This run uses the ASAP7 PDK with modified .lib files. The gates' delay, capacitance and power values were changed, so the results differ from those of the original ASAP7. The other PDK files (.lef, .gds, wire RC) are unchanged.

===== config.mk =====
export PLATFORM = asap7
export DESIGN_NAME = xbar_rr_switch
export DESIGN_NICKNAME = d
export VERILOG_FILES = /design/src/rtl/xbar_rr_switch.sv
export SDC_FILE = /design/constraint.sdc
export NUM_CORES = 1
export LEC_CHECK = 0
export ABC_AREA = 1
export ABC_CLOCK_PERIOD_IN_PS = 930
export BUFFER_PORTS_ARGS = -buffer_cell BUFx2_ASAP7_75t_R
export CORE_UTILIZATION = 62
export CORNER = WC
export DETAILED_ROUTE_END_ITERATION = 10
export GPL_ROUTABILITY_DRIVEN = 0
export PLACE_DENSITY = 0.89
export SYNTH_ARGS = -nofsm -noshare
export SYNTH_HDL_FRONTEND = slang
export SYNTH_SLANG_ARGS = --single-unit
export WC_NLDM_LIB_FILES = /design/modified/asap7sc7p5t_AO_RVT_SS_nldm_211120.lib /design/modified/asap7sc7p5t_INVBUF_RVT_SS_nldm_220122.lib /design/modified/asap7sc7p5t_OA_RVT_SS_nldm_211120.lib /design/modified/asap7sc7p5t_SIMPLE_RVT_SS_nldm_211120.lib /design/modified/asap7sc7p5t_SEQ_RVT_SS_nldm_220123.lib

===== constraint.sdc =====
# times in ps, capacitances in fF
create_clock -name CLK -period 930 [get_ports CLK]
set_clock_uncertainty 15 [all_clocks]
set_input_delay 93 -clock CLK [delete_from_list [all_inputs] [get_ports CLK]]
set_output_delay 93 -clock CLK [all_outputs]
set_load 3 [all_outputs]

===== src/rtl/xbar_rr_switch.sv =====
// Purpose: registered N_IN x N_OUT crossbar with a round-robin arbiter and one-entry register per output.
// Latency: 1 cycle from input acceptance to OUT_VALID/OUT_DATA.
// Backpressure: IN_READY is a combinational grant; a full output slot stalls while OUT_READY=0 or OUT_EN=0.
module xbar_rr_switch #(
    parameter int N_IN   = 4,
    parameter int N_OUT  = 4,
    parameter int W      = 8,
    parameter int DEST_W = 2,
    parameter int SRC_W  = 2
) (
    input  logic                    CLK,
    input  logic                    RSTN,
    input  logic [N_IN*W-1:0]       IN_DATA,
    input  logic [N_IN*DEST_W-1:0]  IN_DEST,
    input  logic [N_IN-1:0]         IN_VALID,
    output logic [N_IN-1:0]         IN_READY,
    input  logic [N_OUT-1:0]        OUT_EN,
    output logic [N_OUT*W-1:0]      OUT_DATA,
    output logic [N_OUT*SRC_W-1:0]  OUT_SRC,
    output logic [N_OUT-1:0]        OUT_VALID,
    input  logic [N_OUT-1:0]        OUT_READY,
    output logic                    ERR,
    input  logic                    ERR_CLR
);

    // Output slot state
    logic [N_OUT-1:0]       vld_q;
    logic [N_OUT*W-1:0]     dat_q;
    logic [N_OUT*SRC_W-1:0] src_q;
    logic                   err_q;

    // Round-robin pointer per output: first input index to examine
    logic [SRC_W-1:0]       ptr [N_OUT];
    logic [SRC_W-1:0]       ptr_nxt [N_OUT];

    // Arbitration results
    logic [N_OUT-1:0]       can_take;
    logic [N_IN-1:0]        illegal;
    logic [N_IN-1:0]        gnt [N_OUT];
    logic [N_OUT-1:0]       gnt_vld;
    logic [SRC_W-1:0]       gnt_src [N_OUT];
    logic [W-1:0]           gnt_dat [N_OUT];
    logic [N_IN-1:0]        gnt_any;

    // A slot accepts a new word when enabled and either empty or draining this cycle
    assign can_take = OUT_EN & (~vld_q | OUT_READY);

    // Flag inputs whose destination names a nonexistent output; they are swallowed immediately
    always_comb begin
        illegal = '0;
        for (int i = 0; i < N_IN; i++) begin
            illegal[i] = IN_VALID[i] & (int'(IN_DEST[i*DEST_W +: DEST_W]) >= N_OUT);
        end
    end

    // Per-output round-robin search starting at ptr, wrapping modulo N_IN
    always_comb begin
        int   idx;
        logic found;
        idx   = 0;
        found = 1'b0;
        for (int j = 0; j < N_OUT; j++) begin
            gnt[j]     = '0;
            gnt_vld[j] = 1'b0;
            gnt_src[j] = '0;
            gnt_dat[j] = '0;
            found      = 1'b0;
            if (can_take[j]) begin
                for (int off = 0; off < N_IN; off++) begin
                    idx = int'(ptr[j]) + off;
                    if (idx >= N_IN) begin
                        idx = idx - N_IN;
                    end
                    if (!found && IN_VALID[idx] &&
                        (int'(IN_DEST[idx*DEST_W +: DEST_W]) == j)) begin
                        found       = 1'b1;
                        gnt[j][idx] = 1'b1;
                        gnt_src[j]  = SRC_W'(idx);
                        gnt_dat[j]  = IN_DATA[idx*W +: W];
                    end
                end
            end
            gnt_vld[j] = found;
        end
    end

    // Next pointer is one past the granted input, wrapping at N_IN
    always_comb begin
        for (int j = 0; j < N_OUT; j++) begin
            if (int'(gnt_src[j]) == N_IN - 1) begin
                ptr_nxt[j] = '0;
            end else begin
                ptr_nxt[j] = gnt_src[j] + SRC_W'(1);
            end
        end
    end

    // Each input targets one output, so OR-ing the grant vectors yields at most one grant per input
    always_comb begin
        gnt_any = '0;
        for (int j = 0; j < N_OUT; j++) begin
            gnt_any = gnt_any | gnt[j];
        end
    end

    // Nothing is accepted while reset is held, so no word is half-taken across reset
    assign IN_READY = RSTN ? (gnt_any | illegal) : '0;

    // Load granted words into output slots, clear valid on drain without refill, advance pointers
    always_ff @(posedge CLK) begin
        if (!RSTN) begin
            vld_q <= '0;
            dat_q <= '0;
            src_q <= '0;
            for (int j = 0; j < N_OUT; j++) begin
                ptr[j] <= '0;
            end
        end else begin
            for (int j = 0; j < N_OUT; j++) begin
                if (gnt_vld[j]) begin
                    vld_q[j]                  <= 1'b1;
                    dat_q[j*W +: W]           <= gnt_dat[j];
                    src_q[j*SRC_W +: SRC_W]   <= gnt_src[j];
                    ptr[j]                    <= ptr_nxt[j];
                end else if (OUT_READY[j]) begin
                    vld_q[j]                  <= 1'b0;
                end
            end
        end
    end

    // Sticky error: an illegal word sets it, clear request loses against a simultaneous set
    always_ff @(posedge CLK) begin
        if (!RSTN) begin
            err_q <= 1'b0;
        end else if (|illegal) begin
            err_q <= 1'b1;
        end else if (ERR_CLR) begin
            err_q <= 1'b0;
        end
    end

    assign OUT_VALID = vld_q;
    assign OUT_DATA  = dat_q;
    assign OUT_SRC   = src_q;
    assign ERR       = err_q;

endmodule

===== asap7_excerpts/config.mk =====
# From asap7/config.mk (excerpt)
# The design's config.mk overrides what is set with ?=.
export DONT_USE_CELLS          = *x1p*_ASAP7* *xp*_ASAP7*
export DONT_USE_CELLS          += SDF* ICG*
export MIN_ROUTING_LAYER       ?= M2
export MIN_CLK_ROUTING_LAYER   ?= M4
export MAX_ROUTING_LAYER       ?= M7

===== asap7_excerpts/tech.lef =====
# From asap7/lef/asap7_tech_1x_201209.lef (excerpt)
LAYER M2
  TYPE ROUTING ;
  DIRECTION HORIZONTAL ;
  WIDTH 0.018 ;
  PITCH 0.045 0.036 ;
END M2
LAYER M3
  TYPE ROUTING ;
  DIRECTION VERTICAL ;
  PITCH 0.036 ;
  WIDTH 0.018 ;
END M3
LAYER M4
  TYPE ROUTING ;
  DIRECTION HORIZONTAL ;
  PITCH 0.048 ;
  WIDTH 0.024 ;
END M4
LAYER M5
  TYPE ROUTING ;
  DIRECTION VERTICAL ;
  PITCH 0.048 ;
  WIDTH 0.024 ;
END M5
LAYER M6
  TYPE ROUTING ;
  DIRECTION HORIZONTAL ;
  PITCH 0.064 ;
  WIDTH 0.032 ;
END M6
LAYER M7
  TYPE ROUTING ;
  DIRECTION VERTICAL ;
  PITCH 0.064 ;
  WIDTH 0.032 ;
  TYPE ROUTING ;
  DIRECTION VERTICAL ;
END M7
# From asap7/lef/asap7sc7p5t_28_R_1x_220121a.lef (excerpt)
SITE asap7sc7p5t
  CLASS CORE ;
  SIZE 0.054 BY 0.270 ;
END asap7sc7p5t

===== asap7_excerpts/setRC.tcl =====
# From asap7/setRC.tcl (excerpt)
# Resistance in kohm and capacitance in fF, per um of wire. Final timing uses extracted values instead.
set_layer_rc -layer M2 -resistance 4.62311E-02 -capacitance 1.84542E-01
set_layer_rc -layer M3 -resistance 3.63251E-02 -capacitance 1.53955E-01
set_layer_rc -layer M4 -resistance 2.03083E-02 -capacitance 1.89434E-01
set_layer_rc -layer M5 -resistance 1.93005E-02 -capacitance 1.71593E-01
set_layer_rc -layer M6 -resistance 1.18619E-02 -capacitance 1.76146E-01
set_layer_rc -layer M7 -resistance 1.25311E-02 -capacitance 1.47030E-01
set_wire_rc -signal -resistance 3.23151E-02 -capacitance 1.73323E-01
set_wire_rc -clock -resistance 5.13971E-02 -capacitance 1.44549E-01

===== asap7_excerpts/modified/cells.lib =====
/* Modified .lib (not the original ASAP7 values) */
/* An excerpt, not the whole library; the values are the modified ones that the flow read. It holds,
   for a selection of cell families, the type with the most instances after synthesis (run 1). Some
   cells of the worst setup path after layout (run 1) are included. Some of that path's arcs have
   their delay table, with only the index points near the path's slews and loads. Of an arc's
   conditions, only those that set its delay on the path are kept. Further tables are examples, with
   their first few index points only. All files have the units and conditions of the first.
   Everything else is left out. */
/* /design/modified/asap7sc7p5t_AO_RVT_SS_nldm_211120.lib (modified) */
library (asap7sc7p5t_AO_RVT_SS_nldm_211120) {
  delay_model : table_lookup;
  capacitive_load_unit (1,ff);
  leakage_power_unit : "1pW";
  time_unit : "1ps";
  voltage_unit : "1V";
  nom_voltage : 0.63;
  lu_table_template (delay_template_7x7_x1) {
    variable_1 : input_net_transition;
    variable_2 : total_output_net_capacitance;
  }
  cell (AO21x1_ASAP7_75t_R) {
    area : 0.08748;
    leakage_power () {
      value : 1962.55;
    }
    pin (Y) {
      direction : output;
      function : "(A1 * A2) + (B)";
      max_capacitance : 46.08;
      timing () {
        related_pin : "A1";
        timing_sense : positive_unate;
        timing_type : combinational;
        cell_rise (delay_template_7x7_x1) {
          index_1 ("5, 10, 20");
          index_2 ("0.72, 1.44");
          values ( \
            "40.4752, 49.088", \
            "42.5464, 51.1644", \
            "46.5524, 55.1141" \
          );
        }
      }
    }
    pin (A1) {
      direction : input;
      capacitance : 0.576247;
    }
    pin (A2) {
      direction : input;
      capacitance : 0.591642;
    }
    pin (B) {
      direction : input;
      capacitance : 0.592638;
    }
  }
}
/* /design/modified/asap7sc7p5t_INVBUF_RVT_SS_nldm_220122.lib (modified) */
library (asap7sc7p5t_INVBUF_RVT_SS_nldm_211120) {
  lu_table_template (delay_template_7x7_x1) {
    variable_1 : input_net_transition;
    variable_2 : total_output_net_capacitance;
  }
  cell (BUFx2_ASAP7_75t_R) {
    area : 0.0729;
    leakage_power () {
      value : 2508.25;
    }
    pin (Y) {
      direction : output;
      function : "A";
      max_capacitance : 92.16;
    }
    pin (A) {
      direction : input;
      capacitance : 0.541955;
    }
  }
  cell (BUFx3_ASAP7_75t_R) {
    area : 0.08748;
    pin (Y) {
      direction : output;
      function : "A";
      max_capacitance : 92.16;
      timing () {
        related_pin : "A";
        timing_sense : positive_unate;
        timing_type : combinational;
        cell_rise (delay_template_7x7_x1) {
          index_1 ("20, 40, 80");
          index_2 ("1.44, 2.88");
          values ( \
            "46.1433, 52.4911", \
            "57.5426, 63.9635", \
            "74.0357, 80.7214" \
          );
        }
      }
    }
    pin (A) {
      direction : input;
      capacitance : 0.628846;
    }
  }
  cell (INVx1_ASAP7_75t_R) {
    area : 0.04374;
    leakage_power () {
      value : 615.227;
    }
    pin (Y) {
      direction : output;
      function : "!A";
      max_capacitance : 46.08;
      timing () {
        related_pin : "A";
        timing_sense : negative_unate;
        timing_type : combinational;
        cell_fall (delay_template_7x7_x1) {
          index_1 ("40, 80");
          index_2 ("0.72, 1.44, 2.88");
          values ( \
            "26.7647, 35.0649, 47.5671", \
            "36.0947, 48.0598, 65.6014" \
          );
        }
      }
    }
    pin (A) {
      direction : input;
      capacitance : 0.596129;
    }
  }
}
/* /design/modified/asap7sc7p5t_OA_RVT_SS_nldm_211120.lib (modified) */
library (asap7sc7p5t_OA_RVT_SS_nldm_211120) {
  lu_table_template (delay_template_7x7_x1) {
    variable_1 : input_net_transition;
    variable_2 : total_output_net_capacitance;
  }
  power_lut_template (power_template_7x7_x1) {
    variable_1 : input_transition_time;
    variable_2 : total_output_net_capacitance;
  }
  cell (OAI21x1_ASAP7_75t_R) {
    area : 0.11664;
    leakage_power () {
      value : 1794.66;
    }
    pin (Y) {
      direction : output;
      function : "(!A1 * !A2) + (!B)";
      max_capacitance : 46.08;
      timing () {
        related_pin : "A1";
        timing_sense : negative_unate;
        timing_type : combinational;
        cell_rise (delay_template_7x7_x1) {
          index_1 ("40, 80");
          index_2 ("1.44, 2.88");
          values ( \
            "34.9939, 45.5646", \
            "44.88, 59.1576" \
          );
        }
      }
      internal_power () {
        related_pin : "B";
        when : "(!A1 * A2)";
        rise_power (power_template_7x7_x1) {
          index_1 ("5, 10, 20");
          index_2 ("0.72, 1.44");
          values ( \
            "0.255107, 0.258299", \
            "0.250572, 0.253757", \
            "0.244457, 0.248748" \
          );
        }
      }
    }
    pin (A1) {
      direction : input;
      capacitance : 1.02824;
    }
    pin (A2) {
      direction : input;
      capacitance : 0.874367;
    }
    pin (B) {
      direction : input;
      capacitance : 1.16756;
    }
  }
}
/* /design/modified/asap7sc7p5t_SIMPLE_RVT_SS_nldm_211120.lib (modified) */
library (asap7sc7p5t_SIMPLE_RVT_SS_nldm_211120) {
  lu_table_template (delay_template_7x7_x1) {
    variable_1 : input_net_transition;
    variable_2 : total_output_net_capacitance;
  }
  power_lut_template (power_template_7x7_x1) {
    variable_1 : input_transition_time;
    variable_2 : total_output_net_capacitance;
  }
  cell (AND2x2_ASAP7_75t_R) {
    area : 0.08748;
    leakage_power () {
      value : 2664.98;
    }
    pin (Y) {
      direction : output;
      function : "(A * B)";
      max_capacitance : 92.16;
      timing () {
        related_pin : "A";
        timing_sense : positive_unate;
        timing_type : combinational;
        cell_rise (delay_template_7x7_x1) {
          index_1 ("5, 10, 20");
          index_2 ("1.44, 2.88, 5.76");
          values ( \
            "45.6139, 54.76, 70.869", \
            "47.9125, 57.0541, 73.1743", \
            "52.1352, 61.2483, 77.3636" \
          );
        }
      }
    }
    pin (A) {
      direction : input;
      capacitance : 0.411696;
    }
    pin (B) {
      direction : input;
      capacitance : 0.451157;
    }
  }
  cell (NAND2x1_ASAP7_75t_R) {
    area : 0.08748;
    leakage_power () {
      value : 877.114;
    }
    pin (Y) {
      direction : output;
      function : "(!A) + (!B)";
      max_capacitance : 46.08;
    }
    pin (A) {
      direction : input;
      capacitance : 0.980393;
    }
    pin (B) {
      direction : input;
      capacitance : 0.979911;
    }
  }
  cell (NAND2x2_ASAP7_75t_R) {
    area : 0.1458;
    pin (Y) {
      direction : output;
      function : "(!A) + (!B)";
      max_capacitance : 92.16;
      timing () {
        related_pin : "A";
        timing_sense : negative_unate;
        timing_type : combinational;
        cell_fall (delay_template_7x7_x1) {
          index_1 ("20, 40, 80, 160");
          index_2 ("1.44, 2.88");
          values ( \
            "18.2613, 22.6228", \
            "22.7905, 28.0616", \
            "28.9549, 35.835", \
            "35.8808, 45.7201" \
          );
        }
      }
    }
    pin (A) {
      direction : input;
      capacitance : 1.89869;
    }
    pin (B) {
      direction : input;
      capacitance : 2.02561;
    }
  }
  cell (NOR2x1_ASAP7_75t_R) {
    area : 0.08748;
    leakage_power () {
      value : 1812.39;
    }
    pin (Y) {
      direction : output;
      function : "(!A * !B)";
      max_capacitance : 46.08;
      timing () {
        related_pin : "A";
        timing_sense : negative_unate;
        timing_type : combinational;
        cell_fall (delay_template_7x7_x1) {
          index_1 ("40, 80");
          index_2 ("2.88, 5.76");
          values ( \
            "33.443, 46.3742", \
            "45.7526, 60.9356" \
          );
        }
      }
      internal_power () {
        related_pin : "B";
        rise_power (power_template_7x7_x1) {
          index_1 ("5, 10");
          index_2 ("0.72, 1.44, 2.88");
          values ( \
            "0.205922, 0.208919, 0.210565", \
            "0.200401, 0.203996, 0.207003" \
          );
        }
      }
    }
    pin (A) {
      direction : input;
      capacitance : 1.08124;
    }
    pin (B) {
      direction : input;
      capacitance : 1.099;
    }
  }
  cell (OR3x1_ASAP7_75t_R) {
    area : 0.08748;
    leakage_power () {
      value : 781.131;
    }
    pin (Y) {
      direction : output;
      function : "(A) + (B) + (C)";
      max_capacitance : 46.08;
      timing () {
        related_pin : "A";
        timing_sense : positive_unate;
        timing_type : combinational;
        cell_rise (delay_template_7x7_x1) {
          index_1 ("5, 10, 20");
          index_2 ("0.72, 1.44");
          values ( \
            "19.4433, 24.369", \
            "21.206, 26.1559", \
            "24.7212, 29.6448" \
          );
        }
      }
    }
    pin (A) {
      direction : input;
      capacitance : 0.494261;
    }
    pin (B) {
      direction : input;
      capacitance : 0.459813;
    }
    pin (C) {
      direction : input;
      capacitance : 0.460282;
    }
  }
  cell (TIELOx1_ASAP7_75t_R) {
    area : 0.04374;
    leakage_power () {
      value : 1.85907;
    }
    pin (L) {
      direction : output;
      function : "0";
    }
  }
  cell (XNOR2x2_ASAP7_75t_R) {
    area : 0.16038;
    leakage_power () {
      value : 4624.74;
    }
    pin (Y) {
      direction : output;
      function : "(A * B) + (!A * !B)";
      max_capacitance : 92.16;
    }
    pin (A) {
      direction : input;
      capacitance : 1.04654;
    }
    pin (B) {
      direction : input;
      capacitance : 0.996198;
    }
  }
  cell (XOR2x2_ASAP7_75t_R) {
    area : 0.16038;
    pin (Y) {
      direction : output;
      function : "(A * !B) + (!A * B)";
      max_capacitance : 92.16;
      timing () {
        related_pin : "A";
        timing_sense : negative_unate;
        timing_type : combinational;
        when : "B";
        cell_rise (delay_template_7x7_x1) {
          index_1 ("80, 160");
          index_2 ("5.76, 11.52, 23.04");
          values ( \
            "93.1832, 114.367, 155.613", \
            "106.992, 128.176, 169.336" \
          );
        }
      }
    }
    pin (A) {
      direction : input;
      capacitance : 0.982816;
    }
    pin (B) {
      direction : input;
      capacitance : 1.04534;
    }
  }
}
/* /design/modified/asap7sc7p5t_SEQ_RVT_SS_nldm_220123.lib (modified) */
library (asap7sc7p5t_SEQ_RVT_SS_nldm_220123) {
  lu_table_template (delay_template_7x7) {
    variable_1 : input_net_transition;
    variable_2 : total_output_net_capacitance;
  }
  power_lut_template (passive_power_template_7x1) {
    variable_1 : input_transition_time;
  }
  cell (DFFHQNx1_ASAP7_75t_R) {
    area : 0.2916;
    leakage_power () {
      value : 3651.96;
    }
    pin (QN) {
      direction : output;
      function : "IQN";
      max_capacitance : 46.08;
    }
    pin (CLK) {
      direction : input;
      capacitance : 0.509167;
      internal_power () {
        when : "(!D * !QN)";
        fall_power (passive_power_template_7x1) {
          index_1 ("5, 10, 20");
          values ( \
            "0.604745, 0.601927, 0.596437" \
          );
        }
      }
    }
    pin (D) {
      direction : input;
      capacitance : 0.598188;
    }
    ff (IQN,IQNN) {
      clocked_on : "CLK";
      next_state : "!D";
    }
  }
  cell (DFFHQNx3_ASAP7_75t_R) {
    area : 0.32076;
    pin (QN) {
      direction : output;
      function : "IQN";
      max_capacitance : 92.16;
      timing () {
        related_pin : "CLK";
        timing_sense : non_unate;
        timing_type : rising_edge;
        cell_fall (delay_template_7x7) {
          index_1 ("80, 160");
          index_2 ("5.76, 11.52, 23.04");
          values ( \
            "205.556, 231.862, 270.261", \
            "226.88, 253.192, 291.591" \
          );
        }
      }
    }
    pin (CLK) {
      direction : input;
      capacitance : 0.51012;
    }
    pin (D) {
      direction : input;
      capacitance : 0.598546;
    }
    ff (IQN,IQNN) {
      clocked_on : "CLK";
      next_state : "!D";
    }
  }
}

# results with the modified .lib
Yosys cells after proc, flatten, opt, wreduce, memory -nomap -nowiden
Memory sizes are Yosys's and may differ from the RTL's.
Cells that the tools add are included.
Storage, ports and cells
  register bits: 44
  latch bits: 0
  memory bits (writable): 8
  bits in read-only memories: 0
  input bits: 55
  output and inout port bits: 49
  memories: 1
Memories
  ptr: depth 4, bits a word 2, read ports 4, clocked after memory_dff 0, write ports 4, line 33  | logic [SRC_W-1:0] ptr [N_OUT];
Operators by class
  $add $sub $neg: 32
  multiply operators: 0
  divide/modulo/power cells: 0
  order comparisons: 48
  equality and inequality tests: 16
  shift operators: 32
  multiplexer cells: 246
  bitwise gates (word level): 22
  reduce and logical (&&, ||, !) cells: 64
Operator list (number)
  two-way mux 32 bit: 32
  >= comparator 32 x 1 -> 1 bit, second input constant: 16
  < comparator 32 x 4 -> 1 bit, second input constant: 16
  variable shift 8 x 32 -> 2 bit: 16
  variable part select 32 x 32 -> 8 bit: 16
  two-way mux 8 bit: 20
  two-way mux 4 bit: 33
  two-way mux 1 bit: 101
  bitwise OR 4 bit: 16
  two-way mux 2 bit: 28
  subtractor 3 x 3 -> 4 bit, second input constant: 12
  logical AND 1 bit: 44
  >= comparator 3 bit, second input constant: 12
  binary-select mux 1 bit (select 2 bit): 16
  demux 1 bit (select 2 bit): 16
  adder 2 x 2 -> 3 bit, second input constant: 8
  == test 2 x 1 -> 1 bit, second input constant: 8
  == test 2 bit, second input constant: 8
  subtractor 2 x 3 -> 4 bit, second input constant: 4
  adder 2 x 1 -> 3 bit, second input constant: 4
  >= comparator 2 x 3 -> 1 bit, second input constant: 4
  logical NOT 1 bit: 12
  adder 2 x 1 -> 2 bit, second input constant: 4
  logical NOT 2 bit: 4
  other kinds (4): 10

Depth between registers and ports, before layout
Gate-level depths: netlist (run 1).
  depth in word-level cells: 29
  gate-level depth with buffers: 16
  mapped depth without buffers: 15

Worst setup path after synthesis (run 1)
Ideal clock, no wire load.
  kind: flip-flop to output port
  from: mem ptr[3][0]
  to: out IN_READY[1]
  arrival time: 763.4 ps
  required time: 822.0 ps
  setup slack: 58.6 ps
  cell stages (with the launch flop): 17
  path buffers: 2
  path through: DFFHQNx1 > INVx4 > BUFx6f > NOR2x1 > NOR2x1 > NOR2x1 > NOR2x1 > NOR3x1 > NOR2x1 > BUFx12f > NAND2x1 > OAI21x1 > NOR2x1 > NAND2x1 > NAND2x1 > NOR2x1 > NOR2x1
RTL lines
  start: declaration: line 33
  end: declaration: line 16  | output logic [N_IN-1:0] IN_READY,

The excerpt's cells in the synthesized netlist (run 1)
Instances and area
  NOR2x1: number 385, area 33.680 um^2
  OAI21x1: number 154, area 17.963 um^2
  AO21x1: number 127, area 11.110 um^2
  INVx1: number 118, area 5.161 um^2
  NAND2x1: number 89, area 7.786 um^2
  BUFx2: number 60, area 4.374 um^2
  DFFHQNx1: number 52, area 15.163 um^2
  OR3x1: number 19, area 1.662 um^2
  BUFx3: number 18, area 1.575 um^2
  AND2x2: number 6, area 0.525 um^2
  XNOR2x2: number 4, area 0.642 um^2
  XOR2x2: number 4, area 0.642 um^2
  NAND2x2: number 4, area 0.583 um^2
  TIELOx1: number 1, area 0.044 um^2
  types not in the excerpt (22): number 315, area 40.226 um^2
  total: number 1356, area 141.134 um^2

Cell delays on the worst setup path of the routed design (run 1)
With extracted wires. A load is pins plus wire; the timer also models wire resistance, so a delay can differ from the table's value at that load.
Launch
  kind: flip-flop to output port
  clock arrival at the launching flip-flop: 169.7 ps
Arc by arc
  DFFHQNx3: arc CLK -> QN, transitions rise -> fall, wire delay to the input 0.0 ps, input transition 86.4 ps, fanout 5, output load 10.69 fF, arc delay 229.3 ps
  XOR2x2: arc A -> Y, transitions fall -> rise, wire delay to the input 0.9 ps, input transition 121.0 ps, fanout 5, output load 6.63 fF, arc delay 102.7 ps
  BUFx3: arc A -> Y, transitions rise -> rise, wire delay to the input 1.5 ps, input transition 65.5 ps, fanout 1, output load 2.07 fF, arc delay 70.8 ps
  NOR3x1: arc C -> Y, transitions rise -> fall, wire delay to the input 0.5 ps, input transition 31.3 ps, fanout 2, output load 2.63 fF, arc delay 32.8 ps
  OAI21x1: arc A1 -> Y, transitions fall -> rise, wire delay to the input 0.3 ps, input transition 41.5 ps, fanout 2, output load 2.35 fF, arc delay 42.0 ps
  NOR2x1: arc A -> Y, transitions rise -> fall, wire delay to the input 0.2 ps, input transition 56.4 ps, fanout 3, output load 3.87 fF, arc delay 43.2 ps
  NOR2x1: arc B -> Y, transitions fall -> rise, wire delay to the input 0.2 ps, input transition 53.2 ps, fanout 2, output load 2.16 fF, arc delay 32.3 ps
  INVx1: arc A -> Y, transitions rise -> fall, wire delay to the input 0.2 ps, input transition 43.3 ps, fanout 1, output load 1.37 fF, arc delay 35.2 ps
  NOR2x1: arc A -> Y, transitions fall -> rise, wire delay to the input 0.1 ps, input transition 36.5 ps, fanout 1, output load 1.22 fF, arc delay 23.6 ps
  NOR2x1: arc B -> Y, transitions rise -> fall, wire delay to the input 0.1 ps, input transition 32.0 ps, fanout 3, output load 2.96 fF, arc delay 29.0 ps
  NAND2x1: arc B -> Y, transitions fall -> rise, wire delay to the input 0.3 ps, input transition 41.2 ps, fanout 1, output load 2.22 fF, arc delay 44.1 ps
  NAND2x2: arc A -> Y, transitions rise -> fall, wire delay to the input 0.3 ps, input transition 60.5 ps, fanout 1, output load 2.12 fF, arc delay 28.7 ps
  NOR2x1: arc B -> Y, transitions fall -> rise, wire delay to the input 0.4 ps, input transition 27.3 ps, fanout 1, output load 1.19 fF, arc delay 19.9 ps
  NOR2x1: arc B -> Y, transitions rise -> fall, wire delay to the input 0.1 ps, input transition 25.4 ps, fanout 1, output load 1.54 fF, arc delay 20.0 ps
  BUFx6f: arc A -> Y, transitions fall -> fall, wire delay to the input 0.2 ps, input transition 62.8 ps, fanout 1, output load 3.23 fF, arc delay 71.1 ps
End of the path
  arrival time: 999.9 ps
  required time: 822.0 ps
  setup slack: -177.9 ps

# results with the modified .lib
==> flow_summary_export.csv, run 1 <==
group,metric,value,unit
worst_setup_path,crit_slowest_cell,"DFFHQNx3",
grt,grt_max_degree,66,
logic_synthesis,netlist-cell-type-count,36,
floorplanning,die_w,17.1,µm
final_layout,fillCellCount,1067,
run,maxCapViolCount,0,
logic_synthesis,netlist_instances,1356,
timing,setup_viol,4,
outcome,violations,"negative setup slack",
worst_setup_path,max_stage_delay,229,ps
final_layout,final_core_util,69.4,%
placed_design,dpl.hpwl,2660,µm
clock_network,clockBufferDepth,2,
placed_design,portBuffers,101,
worst_setup_path,crit_path_cell_trace,"XOR2x2, BUFx3, NOR3x1, OAI21x1, NOR2x1, NOR2x1, INVx1, NOR2x1, NOR2x1, NAND2x1, NAND2x2, NOR2x1, NOR2x1, BUFx6f",
power,p_clk_share,4.1,%
clock_network,clk_latency,171,ps
drt,vias_per_cell,7.64,
grt,grt_overflow,0,
power,leakagePower,2330,nW
floorplanning,fp.dieH,17.1,µm
worst_setup_path,crit_arrival,1000,ps
final_layout,drive_gt1_share,30.0,%
timing,rsz0062_at_grt,"yes",
final_layout,multi_input_area,109,µm²
logic_synthesis,syn-cell-area,141,µm²
placed_design,dpl_cell_area,147,µm²
worst_setup_path,critical_path_class,"reg -> out",
power,netSwitchingPower,0.390,mW
worst_setup_path,cp_common_cell,"NOR2x1",
timing,tightestPinTransition,269,ps
final_layout,seq_area,15.3,µm²
outcome,status,"finished with violations",
drt,vias,12200,
logic_synthesis,synth_fp_nets,1411,
drt,dr.pass1.iters,4,
power,power_switching_share,49.9,%
clock_network,cts_tree,"done",
logic_synthesis,yosysWarnings,1,
power,power_frac_comb,81.1,%
floorplanning,coreArea,223,µm²
worst_setup_path,cp_max_fo,5,
final_layout,area_delta_synth_final,9.60,%
drt,dr.first_iter.drc_count,142,
worst_setup_path,crit_path_end_kind,"output port",
clock_network,htree_levels,2,
drt,drc,0,
logic_synthesis,ys_seq_area_share,10.7,%
worst_setup_path,worstPathRequired,822,ps
final_layout,final_common_cell,"NOR2x1",
timing,max_freq,903,MHz
timing,fin_ws,-178,ps
floorplanning,start_util,63.3,%
timing,period_share,119,%
hold_path,hold_path.class,"in -> reg",
clock_network,root_buffer,"BUFx4",
drt,ant_nets,0,
final_layout,final_cell_mix,"NOR2x1 (382), BUFx2 (185), OAI21x1 (154), AO21x1 (126), OA21x2 (121)",
clock_network,clkTransAtPathRegs,88,ps
timing,min_period,1108,ps
grt,grt_pass1_vias,11200,
worst_setup_path,crit_path_start_kind,"flop",
power,cellPowerDensity,5060,nW/µm²
clock_network,numCtsBuffers,5,
timing,hold_viol,0,
timing,relSlewSlack,16.1,%
drt,routed_wl,3570,µm
logic_synthesis,synth_seq_cells,52,
power,ir_drop,0.00206,V
drt,wl_per_cell,2.23,µm
clock_network,cts.sinks,52,
grt,grt_pass1_wl,5410,µm
floorplanning,die_area,292,µm²
timing,fin_setup_tns,-682,ps
power,seqPwrFrac,14.8,%
final_layout,fin_nets,1543,
final_layout,design_area,155,µm²
logic_synthesis,syn_avg_cell_area,0.104,µm²
timing,slew_violations,0,
power,internal_power,0.390,mW
floorplanning,io-pin-count,104,
final_layout,n_antenna_cell,0,
grt,grt_util_all_layers,14.6,%
floorplanning,std_cell_rows,55,
==> power groups by stage <==
stage,combinational [mW],clock (mW),sequential [mW]
final,0.635,0.0322,0.115
after global routing,0.655,0.0338,0.116
after CTS,0.619,0.0326,0.115
after detailed placement,0.583,0,0.119
after global placement,0.574,0,0.119
after floorplan,0.531,0,0.111
==> routing by layer <==
| metal | wire length, µm | global-route usage, % |
|---|---|---|
| M2 | 1060 | 31.0 |
| M4 | 520 | 3.11 |
| M7 | 0 | 0 |
| M6 | 0 | 0 |
| M3 | 1840 | 31.9 |
| M5 | 146 | 4.15 |
==> Yosys cell counts <==
cell type,n,area (µm²)
OR4x1,2,0.204
OAI21x1,154,18.0
NOR3x2,2,0.583
AO21x1,127,11.1
INVx4,4,0.350
XOR2x2,4,0.642
NOR2x2,7,1.02
INVx3,2,0.146
AOI21x1,5,0.583
NAND3x1,4,0.642
AO21x2,1,0.102
AND2x2,6,0.525
INVx8,2,0.292
NOR2x1,385,33.7
BUFx2,60,4.37
TIELOx1,1,0.0437
INVx1,118,5.16
XNOR2x2,4,0.642
OR2x2,14,1.22
AND2x4,1,0.146
DFFHQNx1,52,15.2
NAND2x2,4,0.583
OA21x2,121,12.3
INVx5,2,0.204
NOR3x1,73,11.7
OAI22x1,28,4.08
NAND2x1,89,7.79
OA22x2,2,0.292
OR3x1,19,1.66
NAND3x2,2,0.583
BUFx6f,11,1.60
BUFx12f,10,2.62
BUFx3,18,1.57
BUFx4f,3,0.350
INVx2,18,1.05
AND3x1,1,0.0875
==> final cells by class <==
type	count	area share, %
Timing Repair Buffer	225	12.4
Tap cell	110	2.07
Timing Repair inverter	2	0.113
Sequential cell	52	9.90
Multi-Input combinational cell	1055	70.3
Tie cell	1	0.0283
Clock buffer	5	0.330
Inverter	146	4.78
Clock inverter	3	0.170
==> critical path, delay by kind of cell (launching register included) <==
| family | cells | cell delay (ps) |
|---|---|---|
| DFF | 1 | 229 |
| AOI/OAI and AO/OA | 1 | 42 |
| xor gates and xnor gates | 1 | 103 |
| buffers and inverters | 3 | 177 |
| and+or+nand+nor | 9 | 273 |
==> path summary, 6_finish.rpt <==
kind / start / to / slack [ps] / depth (start not counted)
hold reg to reg: OUT_DATA[14] / OUT_DATA[14] / 91 / 1
hold / removal: RSTN / OUT_VALID[1] / 21 / 2
setup reg to reg: ptr[0][0] / OUT_SRC[0] / 6 / 12
setup / recovery: ptr[3][0] / IN_READY[1] / -178 / 14
==> logic make-up after synthesis <==
kind of cell	Yosys count	synth area share (%)
xor+xnor	8	0.909
simple gates	609	42.8
other cells	1	0.0310
buf+inv	248	12.6
flops	52	10.7
compound gates	438	32.9
==> through the flow <==
step / cells / setup slack, ps / power, mW / hold WS (ps)
finish: 1599 / -178 / 0.783 / 20.7
global route: 1599 / -208 / 0.805 / 19.6
CTS: 1590 / -169 / 0.767 / 17.6
detailed placement: 1537 / -40.6 / 0.702 / 93.2
global placement: 1537 / -28.5 / 0.693 / 92.3
floorplan: 1356 / 58.6 / 0.642 / 89.5
==> state kept, by name (all words and copies together), names as in the netlist <==
register,count
ptr,8
OUT_SRC,8
OUT_DATA,32
OUT_VALID,4
==> timing repair <==
action	in CTS	in global routing
hold buffers	8	0
setup endpoints to repair	13	20
cloned	2	2
pin swaps	25	19
resized for setup	45	7
hold endpoints to repair	4	0
setup buffers	36	7
(Power assumes the default switching activity.)
==> run 2, diff against run 1 <==
- BUFFER_PORTS_ARGS: -buffer_cell BUFx2_ASAP7_75t_R -> unset
- CORE_UTILIZATION: 62 -> 65
- DONT_BUFFER_PORTS: unset -> 1
- SETUP_SLACK_MARGIN: unset -> 15.0
# results with the modified .lib
==> run 2 against run 1 <==
The flow still finishes with violations (negative setup slack). Wire length rose by 0.36%. Core utilization decreased by 0.25 points. Fmax rose by 4.3%. Die area fell by 4.1%. Design area is 4.3% lower. Clock-buffer cell count up 2. Critical endpoint unchanged. Largest power group unchanged.
==> flow_summary_export.csv, run 2 (synthesis results as in run 1) <==
group,metric,value,unit
clock_network,htree_levels,2,
run,maxCapViolCount,0,
grt,grt_max_degree,69,
placed_design,portBuffers,0,
hold_path,hold_depth,6,
worst_setup_path,reg2reg_from,"ptr[3][0]",
grt,grt_pass1_vias,10500,
floorplanning,std_cell_rows,54,
timing,setup_viol,4,
drt,wl_per_cell,2.38,µm
floorplanning,coreArea,214,µm²
hold_path,hold_path.class,"in -> reg",
power,ir_drop,0.00202,V
clock_network,cts.sinks,52,
drt,routed_wl,3580,µm
timing,hold_viol,0,
drt,vias_per_cell,7.80,
clock_network,numCtsBuffers,5,
final_layout,drive_gt1_share,25.9,%
power,leakagePower,2130,nW
floorplanning,die_area,280,µm²
drt,ant_nets,0,
worst_setup_path,crit_arrival,954,ps
grt,use_m2,33.2,%
floorplanning,start_util,65.9,%
drt,dr.first_iter.drc_count,248,
timing,max_freq,941,MHz
grt,grt_overflow,0,
worst_setup_path,cp_max_fo,8,
drt,dr.pass1.iters,4,
worst_setup_path,crit_path_end_kind,"output port",
final_layout,n_antenna_cell,0,
floorplanning,fp.dieH,16.7,µm
grt,grt_util_all_layers,15.1,%
worst_setup_path,reg2regPathDepth,14,
final_layout,fillCellCount,1050,
power,cellPowerDensity,5090,nW/µm²
outcome,status,"finished with violations",
hold_path,hp-start,"IN_DATA[22]",
worst_setup_path,r2r_setup_slack,38,ps
grt,gr-usage-m4,3.37,%
final_layout,area_delta_synth_final,4.90,%
placed_design,dpl.hpwl,2540,µm
worst_setup_path,critical_path_class,"reg -> out",
timing,tightestPinTransition,268,ps
final_layout,final_cell_mix,"NOR2x1 (380), OAI21x1 (154), AO21x1 (126), OA21x2 (121), INVx1 (111)",
timing,slew_violations,0,
clock_network,clkTransAtPathRegs,86,ps
floorplanning,die_w,16.7,µm
timing,fin_ws,-132,ps
timing,rsz0062_at_grt,"yes",
floorplanning,io-pin-count,104,
timing,min_period,1062,ps
hold_path,hold_path_end,"OUT_DATA[14]",
worst_setup_path,r2r-end,"OUT_VALID[3]",
clock_network,cts_tree,"done",
final_layout,final_common_cell,"NOR2x1",
drt,drc,0,
final_layout,fin_nets,1455,
worst_setup_path,crit_path_start_kind,"flop",
grt,grt_pass1_wl,5410,µm
final_layout,largest_reg_flops,32,
clock_network,root_buffer,"BUFx4",
outcome,violations,"negative setup slack",
timing,relSlewSlack,16.2,%
worst_setup_path,worstPathRequired,822,ps
drt,vias,11800,
timing,period_share,114,%
grt,use_m3,32.1,%
timing,hold_ws,3.80,ps
timing,fin_setup_tns,-506,ps
clock_network,clk_latency,169,ps
clock_network,clockBufferDepth,2,
grt,grt.busiest_layer,"M2",
## run 2: worst max path at each step
| stage | slack, ps | to | cells after the start | start |
|---|---|---|---|---|
| final | -132 | IN_READY[1] | 14 | ptr[3][0] |
| after global routing | -170 | IN_READY[0] | 12 | ptr[0][0] |
| after CTS | -127 | IN_READY[1] | 14 | ptr[3][0] |
| after detailed placement | 10 | OUT_DATA[11] | 9 | ptr[1][0] |
| after global placement | 23 | OUT_DATA[9] | 9 | ptr[1][0] |
| after floorplan | 59 | IN_READY[1] | 16 | ptr[3][0] |
## run 2: routing by layer
layer  wire (µm)  up-vias  share of wire, %
M2          1100     6162                31
M6             0        0                 0
M4           514      131                14
M7             0        -                 0
M3          1810     1008                51
M1             -     4473                 -
M5           158        0               4.4
## run 2: through the flow
step	utilization (%)	std cells	worst slack [ps]	area, µm²	power (mW)
floorplan	-	1356	58.6	141	0.642
global placement	64.2	1403	23.2	137	0.652
detailed placement	64.2	1403	9.84	137	0.660
CTS	68.3	1492	-127	146	0.737
global route	69.1	1509	-170	148	0.777
finish	69.1	1509	-132	148	0.754
## run 2: final cells by class
class / count / area (µm²) / area share (%)
inverters: 146 / 7.52 / 5.08
repair buffers: 139 / 12.5 / 8.42
clock inverters: 1 / 0.0875 / 0.0591
tie cells: 1 / 0.0437 / 0.0295
multi-input cells: 1055 / 109 / 73.4
clock buffers: 7 / 0.744 / 0.502
flip-flops and latches: 52 / 15.3 / 10.3
well taps: 108 / 3.15 / 2.13
## run 2: report_power, final
part / internal, mW / total (mW) / switching [mW]
logic: 0.259 / 0.605 / 0.344
registers: 0.102 / 0.116 / 0.0137
clock network: 0.0136 / 0.0333 / 0.0196
total: 0.375 / 0.754 / 0.377
## run 2: repair_timing
action	4_1_cts	5_1_grt
gates resized for setup	48	10
hold buffers	42	2
gates cloned	3	0
hold endpoints to repair	52	2
pin swaps	15	12
setup buffers	36	17
setup endpoints to repair	8	26
## run 2: critical path, stage by stage, from the launching register on
cell and delay, ps:
DFFHQNx3 234, INVx8 59, BUFx3 73, NOR2x1 21, NOR2x1 35, NOR3x1 34, OAI21x1 41, NOR2x1 43
NAND2x1 40, OAI21x1 40, NOR2x1 41, NAND2x1 29, NAND2x1 34, NOR2x1 23, NOR2x1 34
==> run 3, diff against run 2 <==
- SETUP_SLACK_MARGIN: 15.0 -> unset
# results with the modified .lib
==> run 3 against run 2 <==
The run still ends with negative setup slack unresolved. Global-route usage hardly changed. Non-clock buffer count unchanged. Clock power about the same.
==> flow_summary_export.csv, run 3 (synthesis results as in run 1) <==
group,metric,value,unit
drt,dr.pass1.iters,4,
placed_design,dp_slack,9.84,ps
timing,hold_viol,0,
worst_setup_path,critical_path_class,"reg -> out",
timing,tightestPinTransition,262,ps
floorplanning,coreArea,214,µm²
power,power_frac_comb,80.2,%
final_layout,fillCellCount,1049,
grt,grt_pass1_wl,5410,µm
clock_network,htree_levels,2,
worst_setup_path,cp-startpoint,"ptr[3][0]",
timing,rsz0062_at_grt,"yes",
timing,fin_setup_tns,-503,ps
worst_setup_path,endpoint,"IN_READY[1]",
worst_setup_path,worstPathRequired,822,ps
final_layout,n_antenna_cell,0,
worst_setup_path,cp_max_fo,8,
clock_network,root_buffer,"BUFx4",
drt,vias_per_cell,7.87,
grt,grt_max_degree,69,
clock_network,cts.sinks,52,
worst_setup_path,r2r_setup_slack,21,ps
placed_design,dp.cells,1403,
floorplanning,std_cell_rows,54,
placed_design,dpl_cell_area,137,µm²
worst_setup_path,r2r-end,"OUT_DATA[9]",
timing,fin_ws,-136,ps
clock_network,clockBufferDepth,2,
clock_network,clk_latency,169,ps
final_layout,largest_reg_flops,32,
final_layout,drive_gt1_share,25.8,%
floorplanning,fp.dieH,16.7,µm
drt,vias,11900,
grt,grt_pass1_vias,10500,
final_layout,final_common_cell,"NOR2x1",
timing,slew_violations,0,
worst_setup_path,reg2regPathDepth,9,
power,p_clk_share,4.4,%
final_layout,area_delta_synth_final,4.78,%
grt,grt_overflow,0,
drt,wl_per_cell,2.37,µm
floorplanning,die_w,16.7,µm
clock_network,clkTransAtPathRegs,86,ps
timing,period_share,115,%
floorplanning,start_util,65.9,%
clock_network,cts_tree,"done",
timing,max_freq,938,MHz
power,ir_drop,0.00202,V
timing,setup_viol,4,
power,power_switching_share,50.1,%
power,seqPwrFrac,15.4,%
timing,min_period,1066,ps
power,cellPowerDensity,5090,nW/µm²
drt,ant_nets,0,
outcome,violations,"negative setup slack",
drt,dr.first_iter.drc_count,309,
drt,drc,0,
final_layout,stdcell_count,1509,
outcome,status,"finished with violations",
clock_network,numCtsBuffers,5,
worst_setup_path,crit_path_end_kind,"output port",
final_layout,final_cell_mix,"NOR2x1 (380), OAI21x1 (154), AO21x1 (126), OA21x2 (121), INVx1 (112)",
final_layout,design_area,148,µm²
worst_setup_path,reg2reg_from,"ptr[1][0]",
placed_design,portBuffers,0,
worst_setup_path,crit_arrival,958,ps
final_layout,fin_nets,1455,
timing,relSlewSlack,18.2,%
worst_setup_path,crit_path_start_kind,"flop",
power,leakagePower,2130,nW
hold_path,hold_depth,6,
floorplanning,die_area,280,µm²
drt,routed_wl,3580,µm
floorplanning,io-pin-count,104,
power,netSwitchingPower,0.377,mW
hold_path,hp-start,"IN_DATA[22]",
grt,grt_util_all_layers,15.1,%
power,internal_power,0.374,mW
hold_path,hold_path.class,"in -> reg",
placed_design,dpl.hpwl,2540,µm
run,maxCapViolCount,0,
## run 3: cell count changes in the layout (fill, tap and decap cells not counted)
| cell | before | now |
|---|---|---|
| BUFx12f | 5 | 4 |
| BUFx2 | 109 | 110 |
| BUFx3 | 5 | 4 |
| BUFx6f | 12 | 13 |
| INVx1 | 111 | 112 |
| INVx2 | 22 | 21 |
| INVx5 | 1 | 2 |
| INVx6 | 2 | 1 |
## run 3: cell type report
class	count	area, µm²	area share [%]
tie	1	0.0437	0.0296
sequential	52	15.3	10.4
clock inverter	1	0.0875	0.0592
timing repair buffer	139	12.3	8.34
clock buffer	7	0.744	0.503
multi-input combinational	1055	109	73.5
inverter	146	7.49	5.07
tap	108	3.15	2.13
## run 3: repair_timing
action,4_1_cts,5_1_grt
gates cloned,3,0
pin swaps,15,11
gates resized for setup,46,7
endpoints found under the hold margin,52,2
setup endpoints to repair,7,16
setup buffers,36,17
hold buffers,42,2
## run 3: critical path, cell delays in order, from the launching register on
cell,delay [ps]
DFFHQNx3,234
INVx8,59
BUFx3,73
NOR2x1,20
NOR2x1,34
NOR3x1,35
OAI21x1,42
NOR2x1,44
NAND2x1,40
OAI21x1,39
NOR2x1,42
NAND2x1,30
NAND2x1,34
NOR2x1,23
NOR2x1,34
## run 3: worst min-delay path by stage
stage,slack [ps],to
after floorplan,89,OUT_DATA[14]
after global placement,92,OUT_DATA[14]
after detailed placement,93,OUT_DATA[14]
after CTS,0.3,OUT_DATA[3]
after global routing,-0.1,OUT_DATA[14]
final,3,OUT_DATA[14]
## run 3: stage by stage
stage | hold slack, ps | util, % | total power, mW
3_3_place_gp | 92.3 | 64.2 | 0.652
5_1_grt | -0.140 | 69.1 | 0.775
6_report | 2.72 | 69.1 | 0.753
2_1_floorplan | 89.5 | - | 0.642
3_5_place_dp | 93.3 | 64.2 | 0.660
4_1_cts | 0.328 | 68.3 | 0.737
## run 3: power by group through the flow
stage / Sequential, mW / Combinational, mW / Clock, mW
2_1_floorplan: 0.111 / 0.531 / 0
3_3_place_gp: 0.120 / 0.532 / 0
3_5_place_dp: 0.120 / 0.540 / 0
4_1_cts: 0.115 / 0.588 / 0.0336
5_1_grt: 0.117 / 0.624 / 0.0348
6_report: 0.116 / 0.604 / 0.0332
## run 3: metal layers
metal  wire length (µm)  track usage (%)
M7                    0                0
M3                 1800             32.1
M4                  521             3.46
M5                  163             4.38
M6                    3                0
M2                 1090             33.1
